## config.mk

```make
export PLATFORM = asap7
export DESIGN_NAME = scan_mux
export DESIGN_NICKNAME = d
export VERILOG_FILES = /design/src/rtl/scan_mux.sv
export SDC_FILE = /design/constraint.sdc
export NUM_CORES = 1
export LEC_CHECK = 0
export ABC_CLOCK_PERIOD_IN_PS = 344
export BUFFER_PORTS_ARGS = -buffer_cell BUFx4_ASAP7_75t_R
export CELL_PAD_IN_SITES_DETAIL_PLACEMENT = 1
export CELL_PAD_IN_SITES_GLOBAL_PLACEMENT = 2
export CORE_MARGIN = 1.5
export CORE_UTILIZATION = 34
export CORNER = TC
export DETAILED_ROUTE_END_ITERATION = 6
export PLACE_DENSITY = 0.83
export SYNTH_ARGS = -nofsm -noshare
export SYNTH_HDL_FRONTEND = slang
export SYNTH_SLANG_ARGS = --single-unit
export TNS_END_PERCENT = 50
```

## constraint.sdc

```tcl
# times in ps, capacitances in fF
create_clock -name clock -period 344 [get_ports clock]
set_input_delay 17.2 -clock clock [delete_from_list [all_inputs] [get_ports clock]]
set_output_delay 17.2 -clock clock [all_outputs]
set_load 3 [all_outputs]
```

## src/rtl/scan_mux.sv

```systemverilog
// scan_mux: N-channel, W-bit registered multiplexer with manual select and
// auto-scan modes; out-of-range channel numbers drive the DEFAULT word.
//
// Ports:
//   clock   - rising-edge system clock
//   resetn  - asynchronous active-low reset
//   mux_in  - N packed channels, channel c at [c*W +: W]
//   sel     - channel number loaded in manual mode when load=1
//   load    - manual mode: load sel into the channel register
//   mode    - 0 = manual, 1 = auto-scan
//   out     - registered data of the current channel
//   ch_out  - current channel register
//   step    - one-cycle pulse after the channel register changes
module scan_mux #(
    parameter int              N       = 7,
    parameter int              W       = 1,
    parameter int              SEL_W   = 3,
    parameter int              PERIOD  = 4,
    parameter logic [W-1:0]    DEFAULT = '0
) (
    input  logic               clock,
    input  logic               resetn,
    input  logic [N*W-1:0]     mux_in,
    input  logic [SEL_W-1:0]   sel,
    input  logic               load,
    input  logic               mode,
    output logic [W-1:0]       out,
    output logic [SEL_W-1:0]   ch_out,
    output logic               step
);

    localparam int CNT_W = (PERIOD > 1) ? $clog2(PERIOD) : 1;
    localparam logic [CNT_W-1:0] CNT_LAST = CNT_W'(PERIOD - 1);
    localparam logic [SEL_W-1:0] CH_LAST = SEL_W'(N - 1);

    logic [SEL_W-1:0] ch_q, ch_d;
    logic [CNT_W-1:0] cnt_q, cnt_d;
    logic [CNT_W-1:0] cnt_base;
    logic [W-1:0]     out_q, out_d;
    logic             step_q, step_d;
    logic             mode_q, mode_d;

    always_comb begin
        // First scan cycle after manual starts the dwell from zero.
        cnt_base = mode_q ? cnt_q : '0;
        ch_d     = ch_q;
        cnt_d    = '0;
        mode_d   = mode;

        if (mode) begin
            if (cnt_base == CNT_LAST) begin
                cnt_d = '0;
                // Last channel and any out-of-range channel wrap to 0.
                ch_d  = (ch_q >= CH_LAST) ? '0 : ch_q + 1'b1;
            end else begin
                cnt_d = cnt_base + CNT_W'(1);
            end
        end else if (load) begin
            ch_d = sel;
        end

        step_d = (ch_d != ch_q);

        out_d = DEFAULT;
        for (int c = 0; c < N; c++) begin
            if (ch_q == SEL_W'(c)) begin
                out_d = mux_in[c*W +: W];
            end
        end
    end

    always_ff @(posedge clock or negedge resetn) begin
        if (!resetn) begin
            ch_q   <= '0;
            cnt_q  <= '0;
            out_q  <= DEFAULT;
            step_q <= 1'b0;
            mode_q <= 1'b0;
        end else begin
            ch_q   <= ch_d;
            cnt_q  <= cnt_d;
            out_q  <= out_d;
            step_q <= step_d;
            mode_q <= mode_d;
        end
    end

    assign out    = out_q;
    assign ch_out = ch_q;
    assign step   = step_q;

endmodule

```

; ---- Yosys cells after proc, flatten, opt, wreduce, memory -nomap -nowiden
; Cells that the tools add are included.
[classes]
magnitude_cmp = 1
mux = 14
n_addsub = 2
reduce_logical = 1
eq_ne = 8
[op_table]
columns = op, count
row1 = two-way mux 3 bit, 4
row2 = "equality test 3 bit, second input constant", 3
row3 = two-way mux 1 bit, 7
row4 = "equality test 3 x 2 -> 1 bit, second input constant", 2
row5 = two-way mux 2 bit, 3
row6 = "adder 3 x 1 -> 3 bit, second input constant", 1
row7 = "equality test 3 x 1 -> 1 bit, second input constant", 1
row8 = "greater-or-equal comparator 3 bit, second input constant", 1
row9 = zero test 3 bit, 1
row10 = inequality test 3 bit, 1
row11 = "adder 2 x 1 -> 2 bit, second input constant", 1
row12 = "equality test 2 bit, second input constant", 1
[word_totals]
wordCells = 31
inputBits = 14
register_bits = 8
output_inout_bits = 5

; ---- Logic depth before layout (Yosys ltp)
; Gate-level depths: netlist of the first run.
[logic_depth]
depth_word = 8
ltp_mapped = 5
depth_no_buf = 4

; ---- Worst setup path after synthesis of the first run
; Ideal clock, no wire load.
[synth_path]
path_type = reg-to-reg
startpoint = register cnt_q[0]
endpoint = register ch_q[0], in the netlist ch_out[0]
path_slack_ps = 153.6
path_buffers = 0
stages_incl_launch_ff = 5
period_less_slack_ps = 190.4
arrival_ps = 182.0
required_time_ps = 335.6
cell_sequence = DFFASRHQNx1 > NOR3x2 > OA211x2 > AO21x1 > AO21x2
[synth_via]
elab_chain_cells = 4
[synth_rtl]
columns = item, line_no
row1 = "start, declared", 37  ; logic [CNT_W-1:0] cnt_q, cnt_d;
row2 = "start signal, assigned", 81  ; cnt_q <= cnt_d;
row3 = two-way mux 2 bit, 45  ; cnt_base = mode_q ? cnt_q : '0;
row4 = equality test 2 bit, 51  ; if (cnt_base == CNT_LAST) begin
row5 = two-way mux 3 bit, 51
row6 = two-way mux 3 bit, 50  ; if (mode) begin
row7 = via ch_d[0], 36  ; logic [SEL_W-1:0] ch_q, ch_d;
row8 = "end signal, assigned", 80  ; ch_q <= ch_d;
row9 = "end, declared", 36
; The timed path passes the listed nets, and every way through them passes these cells.

; ---- Worst setup path after layout of the first run
[layout_path]
startpoint = register ch_q[1], in the netlist ch_out[1]
endpoint = output ch_out[1]
[layout_lines]
columns = item, line_no
row1 = "end, declared", 28  ; output logic [SEL_W-1:0] ch_out,
; No word-level cell between the ends.

==> metrics.md, run 1 <==
| Metric | Value |
|---|---|
| Outcome | `finished, final reports clean` |
| Die Ht | `a little under 8 um` |
| Top-area cell type share of the netlist area | `a little under two fifths` |
| Synth-to-layout area growth | `38.1%` |
| Synthesis Warnings | `1` |
| Final setup margin | `around 120 ps` |
| # diodes | `0` |
| Pwr Density | `just over 7000 nW/um^2` |
| Setup Fix Bufs, Post-CTS | `0` |
| Die width | `between 7 and 8 um` |
| Initial core utilization | `a little under two fifths` |
| Clk slew on worst S/H paths | `15 ps` |
| FP Rows | `17` |
| Layout cell share with drive strength beyond 1 | `51.1%` |
| DR WL/cell | `~1.4 um` |
| Layout fillers | `between 150 and 200` |
| Place WS | `123 ps` |
| GP Congestion | `between 0.4 and 0.5` |
| Die Area | `62.7 um^2` |
| TritonCTS buffer count | `3` |
| M4 Usage GRT | `around 1.4%` |
| Pin count of the biggest net entering global routing | `13` |
| Clk sinks | `8` |
| Core box area | `22.3 um^2` |
| Critical Path RT | `roughly 330 ps` |
| CP Launch Type | `flop` |
| Max-cap viol count | `0` |
| Yosys top cell by area | `DFFASRHQNx1` |
| Arr. time, crit path | `approximately 210 ps` |
| Synth Register Bits | `8` |
| M3 routed wirelength | `85 um` |
| Nets@finish | `104` |
| H-tree level count | `1` |
| Worst-case reg-to-reg path depth | `4` |
| CTS tree | `built` |
| Hold path depth | `2` |
| Grt ovf | `0` |
| Post-Syn Area | `approximately 8.2 um^2` |
| Synth area leaders | `DFFASRHQNx1, OA211x2, AO21x1` |
| DRC Markers | `0` |
| Iter 0 DRT Violations | `43` |
| Antenna Nets Post-Route | `0` |
| Vias | `604` |
| Clock Skews | `about 2.0 ps` |
| Post-DR vias/cell | `a little under 5` |
| Vias in the first global route | `~630` |
| Measured slew at the worst slew-check pin | `approximately 97 ps` |
| Post-cts sizing count | `0` |
| Endpoint class of the critical path | `output pin` |
| Pins Over Slew Limit | `0` |
| Worst hold start | `mode` |
| Worst r2r src | `ch_out[1]` |
| Register area share after synthesis | `36.9%` |
| Lkg Pwr | `about 0.0077 uW` |
| RSZ-0062 raised after global routing | `false` |
| Total Routed Length | `168 um` |
| Period utilisation layout | `66.2%` |
| Post-Synthesis Cells | `60` |
| Reg2Reg Setup Slack | `roughly 120 ps` |
| Hold Path Class | `in -> reg` |
| Hold Vio Cnt, Final | `0` |
| Crit Path Max Fanout | `12` |
| WL M2 | `about 63 um` |
| Detail Placement HPWL | `~140 um` |
| M4 wire length | `approximately 10 um` |
| M3 GRT Util | `approximately 7.5%` |
| Port Buffers | `18` |
| Worst R2R End | `step` |
| Tmin final | `228 ps` |
| Hold Path End | `mode_q` |
| Max Clock Freq | `~4.4 GHz` |
| First-pass GRT wire length | `between 200 and 300 um` |
| CTS hold repair buffers | `3` |
| Mean post-synth cell area | `around 0.14 um^2` |
| Worst skew pair latency | `about 37 ps` |
| Total global-route track usage | `approximately 3.8%` |
| First drt pass iteration count | `2` |
| Setup TNS | `0 ps` |
| Top Ports | `19` |
| Final setup violation count | `0` |
| Kind of critical path | `reg -> out` |
| CTS root buf | `BUFx2` |
| Top_reg_cell synth | `DFFASRHQNx1` |
| Maximum clock path buffer count | `2` |
| Maximum vdd drop | `between 2000 and 2500 uV` |
| Ys async rst share | `100%` |
| GRT busiest layer | `M3` |
| Yosys cell types | `20` |
| Relative slew slack | `between 60% and 70%` |
| GR Util M2 | `7.33%` |
-- final cells by class --
class | count | area, um^2 | share of cell area [%]
Tap cell | 34 | 0.991 | 8.73
Sequential cell | 8 | 3.03 | 26.7
Timing Repair Buffer | 21 | 2.06 | 18.1
Clock buffer | 3 | 0.219 | 1.93
Inverter | 10 | 0.496 | 4.36
Multi-Input combinational cell | 38 | 4.21 | 37.1
Tie cell | 8 | 0.350 | 3.08
-- how the worst max path moves through the flow --
stage | to | slack, ps | depth (start not counted) | from
after floorplan | ch_out[0] | 154 | 4 | cnt_q[0]
after global placement | step | 125 | 4 | ch_out[1]
after detailed placement | step | 123 | 4 | ch_out[1]
after CTS | ch_out[1] | 116 | 2 | ch_out[1]
after global routing | ch_out[1] | 107 | 2 | ch_out[1]
final | ch_out[1] | 116 | 2 | ch_out[1]
-- cell usage in the layout, fill, tap and decap left out, types with 2 or more instances in the layout --
cell type,count
AND2x2,2
OR3x1,2
DFFASRHQNx1,8
BUFx4,18
OA211x2,7
AO21x2,3
TIEHIx1,8
NAND2x1,5
INVx1,8
AND3x1,3
AO21x1,5
OA21x2,4
BUFx2,6
XNOR2x1,2
-- routing by layer --
metal / up-vias / share of wire (%)
M2: 319 / 38
M7: - / 0
M1: 245 / -
M4: 13 / 6.0
M5: 0 / 5.4
M6: 0 / 0
M3: 27 / 51
-- synthesized netlist by cell type (2+ instances only) --
master / number
AND2x2: 2
BUFx6f: 3
NAND2x1: 5
AND3x1: 3
OA211x2: 7
AO21x2: 3
OR3x1: 2
INVx1: 8
OA21x2: 4
AO21x1: 5
DFFASRHQNx1: 8
XNOR2x1: 2
-- metrics by stage --
stage | instance area, um^2 | power, uW | utilization, % | hold WS (ps) | instances
2_1_floorplan | 8.53 | 54.3 | - | -3.96 | 67
3_3_place_gp | 10.9 | 62.4 | 49.0 | 19.0 | 116
3_5_place_dp | 10.9 | 62.8 | 49.0 | 19.1 | 116
4_1_cts | 11.4 | 81.0 | 50.9 | 11.2 | 122
5_1_grt | 11.4 | 83.5 | 50.9 | 11.3 | 122
6_report | 11.4 | 80.2 | 50.9 | 11.8 | 122
-- state kept, by name (all words and copies together) (netlist names) --
signal and count:
cnt_q 2, out 1, ch_out 3, step 1, mode_q 1
-- report_power, final --
group	switching [uW]	leakage, uW	internal [uW]
combinational	12.2	0.00615	18.9
clock	8.75	0.000205	8.90
sequential	6.04	0.00137	25.5
-- critical path, cell delays in order, from the launching register on --
cell and delay, ps:
DFFASRHQNx1 96, INVx1 38, BUFx4 37
-- kinds of logic after synthesis --
| group | share of synthesized area [%] |
|---|---|
| AOI/OAI and AO/OA | 25.4 |
| and+or+nand+nor | 17.7 |
| buffers and inverters | 11.3 |
| DFF | 36.9 |
| xor gates and xnor gates | 8.16 |
| other | 0.532 |
Note: power is estimated with default switching activity, not from simulation.
==> run 2: changes to the inputs <==
Settings changed: ABC_AREA set to 1, ABC_CLOCK_PERIOD_IN_PS 344 to 205, CORE_UTILIZATION 34 to 29, PLACE_DENSITY 0.83 to 0.74.
Clock period 344 ps to 205 ps, I/O delays scaled along.
==> metrics.md, run 2 <==
| Metric | Value |
|---|---|
| Max FFs per register | `3 (unchanged)` |
| Clk slew on worst S/H paths | `15 ps (about the same)` |
| Die Ht | `8.52 um (+7.7%)` |
| DRC Markers | `0 (unchanged)` |
| Tmin final | `~220 ps` |
| Total global-route track usage | `3.49% (-0.26 points)` |
| Main combinational cell family by area after synthesis | `simple AND/OR/NAND/NOR gates` |
| Max layer used | `M5` |
| Kind of critical path | `reg -> reg` |
| Layout cell share with drive strength beyond 1 | `50.0% (-1.1 points)` |
| Failing checks | `negative setup slack` |
| Antenna Nets Post-Route | `0 (unchanged)` |
| Critical Path RT | `225 ps (-101 ps)` |
| Post-Synthesis Cells | `63 (+5.0%)` |
| Worst hold start | `mode` |
| # diodes | `0 (unchanged)` |
| Reg2Reg Setup Slack | `-15 ps (-136 ps)` |
| Final setup margin | `-15.4 ps (-132 ps)` |
| Hold Vio Cnt, Final | `0 (unchanged)` |
| Max-cap viol count | `0 (unchanged)` |
| GP Congestion | `0.471 (+1.6%)` |
| Hold Slack | `4.77 ps (-7.03 ps)` |
| RSZ-0062 raised after global routing | `true` |
| Relative slew slack | `83.6% (+14 points)` |
| Synthesis Warnings | `1 (unchanged)` |
| M4 wire length | `16 um (+60%)` |
| Arr. time, crit path | `241 ps (+30 ps)` |
| Setup Fix Bufs, Post-CTS | `0 (unchanged)` |
| Lkg Pwr | `0.00996 uW (+29%)` |
| FP Rows | `20 (+3)` |
| Commonest non-fill, non-tap cell in the layout | `BUFx4` |
| Total Routed Length | `180 um (+7.1%)` |
| Endpoint class of the critical path | `flop` |
| Maximum vdd drop | `4990 uV (+150%)` |
| Top-area cell type share of the netlist area | `34.3% (-2.6 points)` |
| Synth Register Bits | `8 (unchanged)` |
| Register area share after synthesis | `34.3% (-2.6 points)` |
| Area fraction in compound gates after synthesis | `23.2% (-2.1 points)` |
| Post-Syn Area | `8.85 um^2 (+7.6%)` |
| CTS tree | `built` |
| Die Area | `72.7 um^2 (+16%)` |
| Worst skew pair latency | `38 ps (about the same)` |
| Pwr Density | `12200 nW/um^2 (+73%)` |
| WL M2 | `64 um (+1.6%)` |
| Simple-gate share of the synthesized area | `26.2% (+8.5 points)` |
| Crit Path Max Fanout | `4 (-8)` |
| Worst-case reg-to-reg path depth | `6 (+2)` |
| DR WL/cell | `1.25 um (-9.2%)` |
| Pins Over Slew Limit | `0 (unchanged)` |
| Final setup violation count | `2 (+2)` |
| Hold Path Class | `in -> reg` |
| Post-DR vias/cell | `4.63 (-6.4%)` |
| CTS root buf | `BUFx2` |
| Synth-to-layout area growth | `53.9%` |
| Overall Power | `167 uW (+110%)` |
| Ys async rst share | `100% (unchanged)` |
| Hold Path End | `mode_q` |
| First-pass GRT wire length | `310 um (+9.9%)` |
| Most common cell in the netlist | `DFFASRHQNx1` |
| Yosys cell types | `23 (+15%)` |
| Vias in the first global route | `736 (+16%)` |
| Top Ports | `19 (unchanged)` |
| Adder-cell area share of the yosys netlist | `0% (unchanged)` |
| Outcome | `finished, violations left` |
| Xor and xnor area share after synthesis | `5.77% (-2.4 points)` |
| Worst r2r src | `cnt_q[0]` |
| Die width | `8.52 um (+7.7%)` |
| Core box area | `29.7 um^2 (+33%)` |
| First drt pass iteration count | `2 (unchanged)` |
| Mean post-synth cell area | `0.140 um^2 (+2.5%)` |
| Measured slew at the worst slew-check pin | `52.5 ps (-45.0 ps)` |
| M3 routed wirelength | `84 um (-1.2%)` |
| Max Clock Freq | `approximately 4.5 GHz` |
| Non-Filler Instances | `144 (+18%)` |
| H-tree level count | `1 (unchanged)` |
| Synth area leaders | `DFFASRHQNx1, AOI21x1, OAI21x1` |
| Grt ovf | `0 (unchanged)` |
| Most frequent cells after synthesis | `DFFASRHQNx1, INVx1, AOI21x1, NOR2x1, OAI21x1` |
| Detail Placement HPWL | `160 um (+12%)` |
| CP Launch Type | `flop` |
| Setup crit start | `cnt_q[0]` |
| Nets@finish | `120 (+15%)` |
| Hold path depth | `2 (unchanged)` |
| Vias | `667 (+10%)` |
| Period utilisation layout | `108%` |
| Maximum clock path buffer count | `2 (unchanged)` |
| Clock Skews | `2.21 ps (+0.178 ps)` |
| Clk sinks | `8 (unchanged)` |
| Most frequent cells in the layout | `BUFx4, BUFx3, DFFASRHQNx1, TIEHIx1, INVx1` |
| Initial core utilization | `29.8% (-7.1 points)` |
| Top_reg_cell synth | `DFFASRHQNx1` |
| Post-Place Cells | `138 (+19%)` |
| Yosys top cell by area | `DFFASRHQNx1` |
| Worst R2R End | `step` |
| Layout fillers | `198 (+14%)` |
| Iter 0 DRT Violations | `4 (-91%)` |
| TritonCTS buffer count | `3 (unchanged)` |
| Port Buffers | `18 (unchanged)` |
| Pin count of the biggest net entering global routing | `9 (-4)` |
[run 2: cell count changes in the layout (fill, tap and decap cells not counted), moves of 3 or more]
cell | before | now
NOR2x2 | 0 | 3
OA211x2 | 7 | 1
OAI21x1 | 1 | 5
BUFx6f | 0 | 4
NOR2x1 | 0 | 5
BUFx3 | 0 | 9
AOI21x1 | 0 | 5
[run 2: routing by layer]
metal  vias to the layer above  global-route usage [%]
M1                         272                       -
M2                         354                    6.97
M3                          27                    6.51
M4                          14                    1.40
M5                           0                    2.37
M6                           0                       0
M7                           -                       0
[run 2: critical path, cell delays in order (launching register included)]
cell,delay [ps]
DFFASRHQNx1,72
NOR2x1,22
NAND2x1,26
OAI21x1,15
AOI21x1,18
XOR2x2,33
NAND3x2,17
[run 2: worst max path at each step]
stage                end  cells past startpoint
detailed placement  step                      6
floorplan           step                      6
global placement    step                      6
CTS                 step                      6
global route        step                      7
finish              step                      6
[run 2: cells by family after synthesis]
| group | after synthesis |
|---|---|
| xor gates and xnor gates | 3 |
| DFF | 8 |
| other | 1 |
| and+or+nand+nor | 19 |
| AOI/OAI and AO/OA | 19 |
| buffers and inverters | 13 |
[run 2: through the flow]
step | instance area, um^2 | setup WS, ps | setup TNS, ps | util [%]
2_1_floorplan | 9.16 | -35.3 | -43.5 | -
3_3_place_gp | 13.1 | -18.5 | -29.3 | 44.1
3_5_place_dp | 13.1 | -19.8 | -30.7 | 44.1
4_1_cts | 13.6 | -16.1 | -21.8 | 45.7
5_1_grt | 13.6 | -25.8 | -44.2 | 45.8
6_report | 13.6 | -15.4 | -19.0 | 45.8
[run 2: what timing repair did]
action,4_1_cts,5_1_grt
hold buffers,3,0
gates resized for setup,2,1
setup endpoints to repair,3,4
hold endpoints to repair,9,0
[run 2: cell type report]
cell class / count / area, um^2 / share of cell area, %
clock buffers: 3 / 0.219 / 1.61
inverters: 11 / 0.627 / 4.60
multi-input cells: 41 / 4.88 / 35.9
flip-flops and latches: 8 / 3.03 / 22.3
well taps: 40 / 1.17 / 8.57
tie cells: 8 / 0.350 / 2.57
repair buffers: 33 / 3.34 / 24.5
[run 2: power breakdown]
| group | total, uW | internal, uW | switching, uW | leakage, uW |
|---|---|---|---|---|
| Combinational | 87.5 | 44.5 | 43.0 | 0.00836 |
| Clock | 30.6 | 15.0 | 15.6 | 0.000205 |
| Sequential | 48.8 | 44.7 | 4.07 | 0.00140 |
==> run 3: changes to the inputs <==
Settings changed: ABC_AREA 1 to unset, PLACE_DENSITY 0.74 to 0.75.
==> metrics.md, run 3 (same netlist as run 1, synthesis figures left out) <==
| Metric | Value |
|---|---|
| Hold path depth | `2 (unchanged)` |
| Post-layout util | `44.1% (-1.7 points)` |
| Critical Path RT | `236 ps (+11 ps)` |
| Relative slew slack | `82.2% (-1.4 points)` |
| Iter 0 DRT Violations | `9 (+5)` |
| Die Ht | `8.32 um (-2.3%)` |
| Top Ports | `19 (unchanged)` |
| First-pass GRT wire length | `293 um (-5.5%)` |
| CP Launch Type | `flop` |
| Period utilisation layout | `98.3% (-9.2 points)` |
| Total Routed Length | `174 um (-3.3%)` |
| RSZ-0062 raised after global routing | `true` |
| Layout fillers | `191 (-3.5%)` |
| Maximum vdd drop | `4330 uV (-13%)` |
| Vias | `636 (-4.6%)` |
| Most frequent cells in the layout | `BUFx4, INVx1, DFFASRHQNx1, TIEHIx1, OA211x2` |
| Core box area | `27.1 um^2 (-8.7%)` |
| Outcome | `finished, final reports clean` |
| Commonest non-fill, non-tap cell in the layout | `BUFx4` |
| Area occupied by multi-input gates | `4.21 um^2 (-14%)` |
| Crit Path Max Fanout | `9 (+5)` |
| Post-cts sizing count | `0 (-2)` |
| Pin count of the biggest net entering global routing | `10 (+1)` |
| Detail Placement HPWL | `144 um (-10%)` |
| FP Rows | `19 (-5.0%)` |
| GP Congestion | `0.462 (-1.7%)` |
| Antenna Nets Post-Route | `0 (unchanged)` |
| Clk slew on worst S/H paths | `16 ps (about the same)` |
| Synth-to-layout area growth | `45.6%` |
| Worst r2r src | `ch_out[1]` |
| Tmin final | `201 ps (-18.9 ps)` |
| Kind of critical path | `reg -> reg` |
| Post-DR vias/cell | `4.85 (+4.8%)` |
| Initial core utilization | `30.3% (+0.53 points)` |
| DRC Markers | `0 (unchanged)` |
| First drt pass iteration count | `2 (unchanged)` |
| Final setup violation count | `0 (-2)` |
| H-tree level count | `1 (unchanged)` |
| Worst R2R End | `step` |
| Layout cell share with drive strength beyond 1 | `53.8% (+3.8 points)` |
| Worst-case reg-to-reg path depth | `5 (-1)` |
| Endpoint class of the critical path | `flop` |
| Hold Path Class | `in -> reg` |
| Pwr Density | `11800 nW/um^2 (-3.4%)` |
| # diodes | `0 (unchanged)` |
| Measured slew at the worst slew-check pin | `56.9 ps (+4.40 ps)` |
| Die width | `8.32 um (-2.3%)` |
| Clk sinks | `8 (unchanged)` |
| Maximum clock path buffer count | `2 (unchanged)` |
| Arr. time, crit path | `233 ps (-8 ps)` |
| CTS tree | `built` |
| Register area | `3.03 um^2 (unchanged)` |
| Max Clock Freq | `4.96 GHz (+9.4%)` |
| DR WL/cell | `1.33 um (+6.3%)` |
| Setup TNS | `0 ps (+19.0 ps)` |
| Max FFs per register | `3 (unchanged)` |
| Worst hold start | `mode` |
| Pins Over Slew Limit | `0 (unchanged)` |
| Hold Vio Cnt, Final | `0 (unchanged)` |
| TritonCTS buffer count | `3 (unchanged)` |
| CTS root buf | `BUFx2` |
| Worst skew pair latency | `37 ps (about the same)` |
| Lkg Pwr | `0.00836 uW (-16%)` |
| Nets@finish | `109 (-9.2%)` |
| Total global-route track usage | `3.28% (-0.21 points)` |
| Vias in the first global route | `652 (-11%)` |
| Port Buffers | `18 (unchanged)` |
| Grt ovf | `0 (unchanged)` |
| Clock Skews | `2.17 ps (-0.0412 ps)` |
| Hold Slack | `5.05 ps (+0.284 ps)` |
| Max-cap viol count | `0 (unchanged)` |
| Die Area | `69.3 um^2 (-4.6%)` |
| Reg2Reg Setup Slack | `4 ps (+19 ps)` |
| Hold Path End | `mode_q` |
run 3: what timing repair did:
item                                   in CTS  in global routing
setup buffers                               0                  1
setup endpoints to repair                   0                  2
hold buffers                                3                  0
endpoints found under the hold margin       9                  0
run 3: report_power, final:
part | total (uW) | leakage (uW) | internal, uW | switching (uW)
clock network | 30.2 | 0.000205 | 15.0 | 15.2
logic | 64.8 | 0.00679 | 36.7 | 28.1
registers | 46.6 | 0.00137 | 42.7 | 3.88
total | 142 | 0.00836 | 94.3 | 47.2
run 3: area by class of cell:
type                            count  area share (%)
Sequential cell                     8            25.3
Tie cell                            8            2.92
Inverter                           10            4.14
Timing Repair Buffer               26            21.3
Clock buffer                        3            1.83
Tap cell                           38            9.26
Multi-Input combinational cell     38            35.2
run 3: worst max-delay path, stage by stage, from the launching register on:
cell and delay (ps):
DFFASRHQNx1 63, BUFx6f 26, XNOR2x2 35, OA21x2 23, OA21x2 23, AO21x2 24
run 3: layer usage:
layer | GRT usage [%] | up-vias | routed length (um)
M6 | 0 | 0 | 0
M7 | 0 | - | 0
M5 | 1.77 | 0 | 12
M2 | 6.98 | 339 | 69
M3 | 6.10 | 27 | 79
M1 | - | 256 | -
M4 | 1.26 | 14 | 13
run 3: worst max-delay path by stage:
stage / from / to / slack, ps / depth (start not counted)
6_report: ch_out[1] / step / 4 / 5
5_1_grt: ch_out[1] / step / -0.3 / 5
4_1_cts: ch_out[1] / step / 4 / 5
3_5_place_dp: ch_out[1] / step / 6 / 5
3_3_place_gp: ch_out[1] / step / 7 / 5
2_1_floorplan: cnt_q[0] / ch_out[0] / 15 / 4
run 3: metrics by stage:
step	setup slack [ps]	area (um^2)	std cells	total power [uW]
finish	3.54	12.0	131	142
floorplan	14.6	8.53	67	91.1
detailed placement	6.21	11.4	124	111
global route	-0.333	12.0	131	148
CTS	4.49	11.9	130	141
global placement	7.37	11.4	124	110
